<file path="config.mk">
export PLATFORM = asap7
export DESIGN_NAME = irb_conv_scheduler_flat
export DESIGN_NICKNAME = d
export VERILOG_FILES = /design/src/rtl/irb_pkg.sv /design/src/rtl/irb_conv_scheduler_if.sv /design/src/rtl/sched_req_port.sv /design/src/rtl/irb_conv_scheduler.sv /design/src/flat_wrapper.sv
export SDC_FILE = /design/constraint.sdc
export NUM_CORES = 1
export LEC_CHECK = 0
export ABC_AREA = 1
export BUFFER_PORTS_ARGS = -buffer_cell BUFx2_ASAP7_75t_R
export CAP_MARGIN = 20
export CORE_ASPECT_RATIO = 0.6
export CORE_MARGIN = 2.5
export CORE_UTILIZATION = 35
export CORNER = TC
export DETAILED_ROUTE_END_ITERATION = 8
export SYNTH_ARGS = -nofsm -noshare
export SYNTH_HDL_FRONTEND = slang
export SYNTH_SLANG_ARGS = --single-unit
</file>
<file path="constraint.sdc">
# times in ps, capacitances in fF
create_clock -name clk -period 270 [get_ports clk]
set_input_delay 27 -clock clk [delete_from_list [all_inputs] [get_ports clk]]
set_output_delay 27 -clock clk [all_outputs]
set_load 2 [all_outputs]
</file>
<file path="src/rtl/irb_pkg.sv">
// Shared types and constants for the IRB convolution layer scheduler.
package irb_pkg;

    localparam int KEX_N_ELEM = 64;
    localparam int Npar       = 8;
    localparam int SIZE_KEX_W = $clog2(KEX_N_ELEM + 1);
    localparam int NIF_W      = 11;
    localparam int TILE_W_DEF = 8;
    localparam int GRP_W_DEF  = 6;

    typedef enum logic [2:0] {
        S_IDLE,
        S_LOAD,
        S_CONV_START,
        S_CONV_WAIT,
        S_STORE,
        S_DONE
    } sched_state_t;

endpackage

</file>
<file path="src/rtl/irb_conv_scheduler_if.sv">
// Load, convolution-engine and store handshakes between the scheduler and its datapath.
interface irb_conv_scheduler_if
    import irb_pkg::*;
#(
    parameter int TILE_W = TILE_W_DEF,
    parameter int GRP_W  = GRP_W_DEF
);
    logic                  ld_fmi_req;
    logic [TILE_W-1:0]     ld_fmi_tile;
    logic                  ld_fmi_ack;
    logic                  ld_kex_req;
    logic [GRP_W-1:0]      ld_kex_grp;
    logic                  ld_kex_ack;
    logic                  conv_start;
    logic [NIF_W-1:0]      conv_nif;
    logic [SIZE_KEX_W-1:0] conv_size_kex;
    logic                  conv_finish;
    logic                  st_req;
    logic [TILE_W-1:0]     st_tile;
    logic [GRP_W-1:0]      st_grp;
    logic                  st_ack;

    modport master (
        output ld_fmi_req, ld_fmi_tile, input ld_fmi_ack,
        output ld_kex_req, ld_kex_grp, input ld_kex_ack,
        output conv_start, conv_nif, conv_size_kex, input conv_finish,
        output st_req, st_tile, st_grp, input st_ack
    );

    modport slave (
        input ld_fmi_req, ld_fmi_tile, output ld_fmi_ack,
        input ld_kex_req, ld_kex_grp, output ld_kex_ack,
        input conv_start, conv_nif, conv_size_kex, output conv_finish,
        input st_req, st_tile, st_grp, output st_ack
    );
endinterface

</file>
<file path="src/rtl/sched_req_port.sv">
// One request/acknowledge port: raises req while issue is held, drops it after the ack,
// and reports completion until issue is released so the request fires once per visit.
module sched_req_port (
    input  logic clk,
    input  logic rst,
    input  logic issue,
    input  logic ack,
    output logic req,
    output logic complete
);

    always_ff @(posedge clk) begin
        if (rst) begin
            req      <= 1'b0;
            complete <= 1'b0;
        end else if (!issue) begin
            req      <= 1'b0;
            complete <= 1'b0;
        end else if (req && ack) begin
            req      <= 1'b0;
            complete <= 1'b1;
        end else if (!complete) begin
            req      <= 1'b1;
        end
    end

endmodule

</file>
<file path="src/rtl/irb_conv_scheduler.sv">
// Layer scheduler: walks tiles x kernel groups through load, 1x1 convolution and store.
// Optional perf counters (perf_cycles, perf_stall) are built when IRB_SCHED_PERF_EN is defined.
module irb_conv_scheduler
    import irb_pkg::*;
#(
    parameter int TILE_W = TILE_W_DEF,
    parameter int GRP_W  = GRP_W_DEF
) (
    input  logic                  clk,
    input  logic                  rst,
    input  logic                  start,
    input  logic [TILE_W-1:0]     n_tiles,
    input  logic [GRP_W-1:0]      n_grp,
    input  logic [NIF_W-1:0]      nif_cfg,
    input  logic [SIZE_KEX_W-1:0] size_kex_cfg,
    output logic                  busy,
    output logic                  done,
`ifdef IRB_SCHED_PERF_EN
    output logic [31:0]           perf_cycles,
    output logic [31:0]           perf_stall,
`endif
    irb_conv_scheduler_if.master  bus
);

    sched_state_t          state;
    logic [TILE_W-1:0]     tile_q, n_tiles_q;
    logic [GRP_W-1:0]      grp_q, n_grp_q;
    logic [NIF_W-1:0]      nif_q;
    logic [SIZE_KEX_W-1:0] size_kex_q;
    logic                  conv_start_q;
    logic                  fmi_issue, kex_issue, st_issue;
    logic                  fmi_cmp, kex_cmp, st_cmp;
    logic                  load_ok;

    // The feature-map tile is shared by all kernel groups, so it is only fetched at grp 0.
    assign fmi_issue = (state == S_LOAD) && (grp_q == '0);
    assign kex_issue = (state == S_LOAD);
    assign st_issue  = (state == S_STORE);
    assign load_ok   = kex_cmp && (fmi_cmp || !fmi_issue);

    sched_req_port u_fmi_port (.clk(clk), .rst(rst), .issue(fmi_issue), .ack(bus.ld_fmi_ack),
                               .req(bus.ld_fmi_req), .complete(fmi_cmp));
    sched_req_port u_kex_port (.clk(clk), .rst(rst), .issue(kex_issue), .ack(bus.ld_kex_ack),
                               .req(bus.ld_kex_req), .complete(kex_cmp));
    sched_req_port u_st_port  (.clk(clk), .rst(rst), .issue(st_issue), .ack(bus.st_ack),
                               .req(bus.st_req), .complete(st_cmp));

    assign bus.ld_fmi_tile   = tile_q;
    assign bus.ld_kex_grp    = grp_q;
    assign bus.st_tile       = tile_q;
    assign bus.st_grp        = grp_q;
    assign bus.conv_start    = conv_start_q;
    assign bus.conv_nif      = nif_q;
    assign bus.conv_size_kex = size_kex_q;

    always_ff @(posedge clk) begin
        if (rst) begin
            state        <= S_IDLE;
            busy         <= 1'b0;
            done         <= 1'b0;
            conv_start_q <= 1'b0;
            tile_q       <= '0;
            grp_q        <= '0;
            n_tiles_q    <= '0;
            n_grp_q      <= '0;
            nif_q        <= '0;
            size_kex_q   <= '0;
        end else begin
            done         <= 1'b0;
            conv_start_q <= 1'b0;
            case (state)
                S_IDLE: begin
                    if (start) begin
                        n_tiles_q  <= n_tiles;
                        n_grp_q    <= n_grp;
                        nif_q      <= nif_cfg;
                        size_kex_q <= size_kex_cfg;
                        tile_q     <= '0;
                        grp_q      <= '0;
                        busy       <= 1'b1;
                        state      <= (n_tiles == '0 || n_grp == '0) ? S_DONE : S_LOAD;
                    end
                end
                S_LOAD: begin
                    if (load_ok) begin
                        conv_start_q <= 1'b1;
                        state        <= S_CONV_START;
                    end
                end
                S_CONV_START: state <= S_CONV_WAIT;
                S_CONV_WAIT: begin
                    if (bus.conv_finish) state <= S_STORE;
                end
                S_STORE: begin
                    if (st_cmp) begin
                        if (grp_q == n_grp_q - GRP_W'(1)) begin
                            grp_q <= '0;
                            if (tile_q == n_tiles_q - TILE_W'(1)) begin
                                state <= S_DONE;
                            end else begin
                                tile_q <= tile_q + TILE_W'(1);
                                state  <= S_LOAD;
                            end
                        end else begin
                            grp_q <= grp_q + GRP_W'(1);
                            state <= S_LOAD;
                        end
                    end
                end
                S_DONE: begin
                    done  <= 1'b1;
                    busy  <= 1'b0;
                    state <= S_IDLE;
                end
                default: state <= S_IDLE;
            endcase
        end
    end

`ifdef IRB_SCHED_PERF_EN
    function automatic logic [31:0] sat_inc(input logic [31:0] v);
        return (v == '1) ? v : v + 32'd1;
    endfunction

    logic stall;
    assign stall = ((state == S_LOAD) || (state == S_STORE)) &&
                   (bus.ld_fmi_req || bus.ld_kex_req || bus.st_req);

    always_ff @(posedge clk) begin
        if (rst || (state == S_IDLE && start)) begin
            perf_cycles <= '0;
            perf_stall  <= '0;
        end else begin
            if (busy)  perf_cycles <= sat_inc(perf_cycles);
            if (stall) perf_stall  <= sat_inc(perf_stall);
        end
    end
`endif

endmodule
</file>
<file path="src/flat_wrapper.sv">
// flat-port wrapper written by rule: the top's interface ports become plain ports
module irb_conv_scheduler_flat import irb_pkg::*;
#(
    parameter int TILE_W = TILE_W_DEF,
    parameter int GRP_W  = GRP_W_DEF
)
  (clk, rst, start, n_tiles, n_grp, nif_cfg, size_kex_cfg, busy, done, bus_ld_fmi_req, bus_ld_fmi_tile, bus_ld_fmi_ack, bus_ld_kex_req, bus_ld_kex_grp, bus_ld_kex_ack, bus_conv_start, bus_conv_nif, bus_conv_size_kex, bus_conv_finish, bus_st_req, bus_st_tile, bus_st_grp, bus_st_ack);
  irb_conv_scheduler_if #(.TILE_W(TILE_W), .GRP_W(GRP_W)) bus_i ();
  input  logic clk;
  input  logic rst;
  input  logic start;
  input  logic [TILE_W-1:0] n_tiles;
  input  logic [GRP_W-1:0] n_grp;
  input  logic [NIF_W-1:0] nif_cfg;
  input  logic [SIZE_KEX_W-1:0] size_kex_cfg;
  output logic busy;
  output logic done;
  output wire logic [$bits(bus_i.ld_fmi_req)-1:0] bus_ld_fmi_req;
  output wire logic [$bits(bus_i.ld_fmi_tile)-1:0] bus_ld_fmi_tile;
  input wire logic [$bits(bus_i.ld_fmi_ack)-1:0] bus_ld_fmi_ack;
  output wire logic [$bits(bus_i.ld_kex_req)-1:0] bus_ld_kex_req;
  output wire logic [$bits(bus_i.ld_kex_grp)-1:0] bus_ld_kex_grp;
  input wire logic [$bits(bus_i.ld_kex_ack)-1:0] bus_ld_kex_ack;
  output wire logic [$bits(bus_i.conv_start)-1:0] bus_conv_start;
  output wire logic [$bits(bus_i.conv_nif)-1:0] bus_conv_nif;
  output wire logic [$bits(bus_i.conv_size_kex)-1:0] bus_conv_size_kex;
  input wire logic [$bits(bus_i.conv_finish)-1:0] bus_conv_finish;
  output wire logic [$bits(bus_i.st_req)-1:0] bus_st_req;
  output wire logic [$bits(bus_i.st_tile)-1:0] bus_st_tile;
  output wire logic [$bits(bus_i.st_grp)-1:0] bus_st_grp;
  input wire logic [$bits(bus_i.st_ack)-1:0] bus_st_ack;
  assign bus_ld_fmi_req = bus_i.ld_fmi_req;
  assign bus_ld_fmi_tile = bus_i.ld_fmi_tile;
  assign bus_i.ld_fmi_ack = bus_ld_fmi_ack;
  assign bus_ld_kex_req = bus_i.ld_kex_req;
  assign bus_ld_kex_grp = bus_i.ld_kex_grp;
  assign bus_i.ld_kex_ack = bus_ld_kex_ack;
  assign bus_conv_start = bus_i.conv_start;
  assign bus_conv_nif = bus_i.conv_nif;
  assign bus_conv_size_kex = bus_i.conv_size_kex;
  assign bus_i.conv_finish = bus_conv_finish;
  assign bus_st_req = bus_i.st_req;
  assign bus_st_tile = bus_i.st_tile;
  assign bus_st_grp = bus_i.st_grp;
  assign bus_i.st_ack = bus_st_ack;
  irb_conv_scheduler #(.TILE_W(TILE_W), .GRP_W(GRP_W)) u_core (.clk(clk), .rst(rst), .start(start), .n_tiles(n_tiles), .n_grp(n_grp), .nif_cfg(nif_cfg), .size_kex_cfg(size_kex_cfg), .busy(busy), .done(done), .bus(bus_i));
endmodule
</file>
==> out/summary.txt <==
fin cells - 696
cell count after synthesis - 438
ys flop type - DFFHQNx1
All-Layer GR Usage - 5.22%
Setup WS pre-CTS - -31.7 ps
GRT Residual Overflow - 0
endpoints failing setup - 14
Hold WC Path Type - primary input to flip-flop
Slew Limit Headroom - 77.8%
FF+latch count, synth - 58
final hold vios - 0
CP Data Arrival Time - 338 ps
Clk Latency, worst-skew pair - 64 ps
Overall Power - 1.75 mW
Die Wd - 21.0 um
Ant. Diodes - 0
commonest non-fill, non-tap cell in the layout - BUFx2
RSZ-0062 raised after global routing - yes
worst-case clock buffer depth - 2
CP Launch Type - flip-flop
die area - 305 sq um
r2r worst-path depth - 12
H-Tree Depth - 3
CP bufs+invs - 3
CP max stage cell - DFFHQNx1
r2r setup slk - -19 ps
Placed Cells - 637
row count - 34
crit path from - u_core.n_grp_q[0]
Cell Area, Synth - 53.5 sq um
final estimated routing congestion in global placement - 0.547
DR WL/cell - 1.87 um
first-pass GRT wire length - 2.06 mm
P_leak - 68.6 nW
pwr/cell area - 24300 mW/mm^2
Worst VDD drop - 0.00677 V
xor/xnor cell area share of the yosys netlist - 5.13%
Num CTS Buffers - 9
largest family of logic cells by synthesized area - simple AND/OR/NAND/NOR gates
Required @ worst endpoint - 319 ps
Final WS setup - -19.0 ps
CP most frequent cell - AOI21x1
Synth Net Count - 477
1st-iter DRT viols - 78
Yosys warning total - 1
# clock sinks - 58
area grow syn2layout - 35.2%
fraction of layout cells with a size suffix above 1 - 50.6%
max cap viols - 0
area leader, netlist - DFFHQNx1
Top Ports - 91
vias in the first global route - 4042
Hold Slack - 2.77 ps
Die H - 14.6 um
post-synth cell types - 31
worst r2r src - u_core.n_grp_q[0]
Tcrit/Tclk final - 107%
largest net degree at the start of global routing - 40
Compound-Gate Fraction of Synth Area - 21.8%
top cells by area, synth - DFFHQNx1, NAND2x1, OA211x2, AOI21x1, NOR2x1
Core Area - 146 sq um
Slew Limit Fails - 0
RR Endpoint - u_core.bus.ld_fmi_tile[1]
Post-DP HPWL - 1.06 mm
syn avg cell area - 0.122 sq um
final core utilization - 49.6%
DRT Pass-1 Iters - 4
crit-path cells - BUFx6f > NAND2x2 > NOR3x2 > AOI21x1 > BUFx3 > NAND2x1 > NAND2x1 > NAND2x1 > AOI21x1 > BUFx6f > AOI21x1 > AOI21x1
simple logic cell fraction of the synthesized area - 29.9%
Slew @ Worst Pin - 71.1 ps
endpoint type of the worst setup path - flip-flop
min Tclk post-route - 289 ps
register area share after synthesis - 31.6%
# DRC - 0
count of input and output buffers - 90
max incr delay on CP - 55 ps
CTS tree - built
Final Net Count - 663
outcome - finished, violations left
Initial Utilization - 36.7%
Worst-path clk slew - 23 ps
total number of vias - 4263
post-route ant nets - 0
Achievable Freq - 3.46 GHz
most frequent cells in the layout - BUFx2, BUFx3, NAND2x1
failing checks - negative setup slack
adder-cell area share of the yosys netlist - 0%
crit-path max FO - 8
Async SR Flop Fraction - 0%
CP top delay family - simple AND/OR/NAND/NOR gates
root buf cell - BUFx4
Fillers - 725
Worst Setup EP - u_core.bus.ld_fmi_tile[1]
DR vias/cell - 6.13
post-synth top area share - 31.6%
Worst path depth - 12
final WL - 1.30 mm
Crit Path Class - flip-flop to flip-flop
clock skew - 4.94 ps
-- Yosys cell counts (4+ instances only) --
master	n
NAND2x1	65
INVx1	59
DFFHQNx1	58
NOR2x1	38
OA211x2	36
AOI21x1	32
BUFx2	26
OAI21x1	22
AND3x1	12
INVx2	12
XOR2x2	12
AND2x2	9
NAND3x1	9
NAND2x2	6
OR3x1	5
AO21x1	4
BUFx6f	4
XNOR2x2	4
-- per-layer routing --
metal	track usage, %	wire length [um]	share of wire (%)	vias up
M1	-	-	-	1767
M2	12.4	582	45	2230
M3	7.99	480	37	217
M4	4.24	198	15	49
M5	1.25	38	2.9	0
M6	0	0	0	0
M7	0	0	0	-
-- state kept, by name, summed over array words and instances, names as in the netlist, 3 cells and up --
| name | cells |
|---|---|
| u_core.n_grp_q | 6 |
| u_core.bus.conv_nif | 11 |
| u_core.n_tiles_q | 8 |
| u_core.bus.ld_fmi_tile | 8 |
| u_core.bus.conv_size_kex | 7 |
| u_core.bus.ld_kex_grp | 6 |
| u_core.state | 3 |
-- worst register-to-register path, stage by stage (launching register included) --
cell      delay (ps)
DFFHQNx1          55
BUFx6f            27
NAND2x2           20
NOR3x2            23
AOI21x1           20
BUFx3             21
NAND2x1            9
NAND2x1           12
NAND2x1           15
AOI21x1           17
BUFx6f            25
AOI21x1           16
AOI21x1           15
-- worst min path at each step --
stage                                endpoint  slack [ps]  cells after the start  start
CTS                           u_core.state[1]           2                      3    rst
detailed placement  u_core.bus.ld_fmi_tile[7]          56                      2    rst
global placement                  u_core.busy          56                      2    rst
finish                        u_core.state[1]           3                      3    rst
floorplan                     u_core.state[0]          42                      2  start
global route        u_core.bus.ld_fmi_tile[7]           2                      3    rst
-- per-stage QoR --
stage                     area [sq um]  TNS, ps
after global routing              72.3     -400
after CTS                         72.0     -180
final                             72.3     -223
after global placement            66.2     -261
after floorplan                   53.7     -181
after detailed placement          66.2     -304
-- layout make-up --
cell class                      count  area, sq um  share of cell area [%]
Sequential cell                    58         16.9                    23.4
Timing Repair Buffer              208         16.9                    23.3
Clock buffer                       14         2.32                    3.21
Inverter                           71         3.31                    4.58
Tap cell                           68         1.98                    2.74
Clock inverter                      1       0.0729                   0.101
Multi-Input combinational cell    276         30.8                    42.6
-- cell families (layout without fill, tap and decap cells) --
kind of cell / count (synthesis) / in the layout
AOI/OAI and AO/OA: 100 / 100
xor gates and xnor gates: 17 / 17
buffers and inverters: 104 / 294
DFF: 58 / 58
and+or+nand+nor: 159 / 159
-- where the power goes --
group	switching [mW]	internal (mW)
combinational	0.549	0.497
clock	0.0983	0.172
sequential	0.0588	0.378
total	0.706	1.05
-- repair_timing --
action | CTS | global route
setup buffers | 7 | 3
hold endpoints to repair | 37 | 0
pin swaps | 23 | 2
setup endpoints to repair | 13 | 40
gates resized for setup | 2 | 2
hold buffers | 34 | 0
Power figures use the tool's default switching activity.
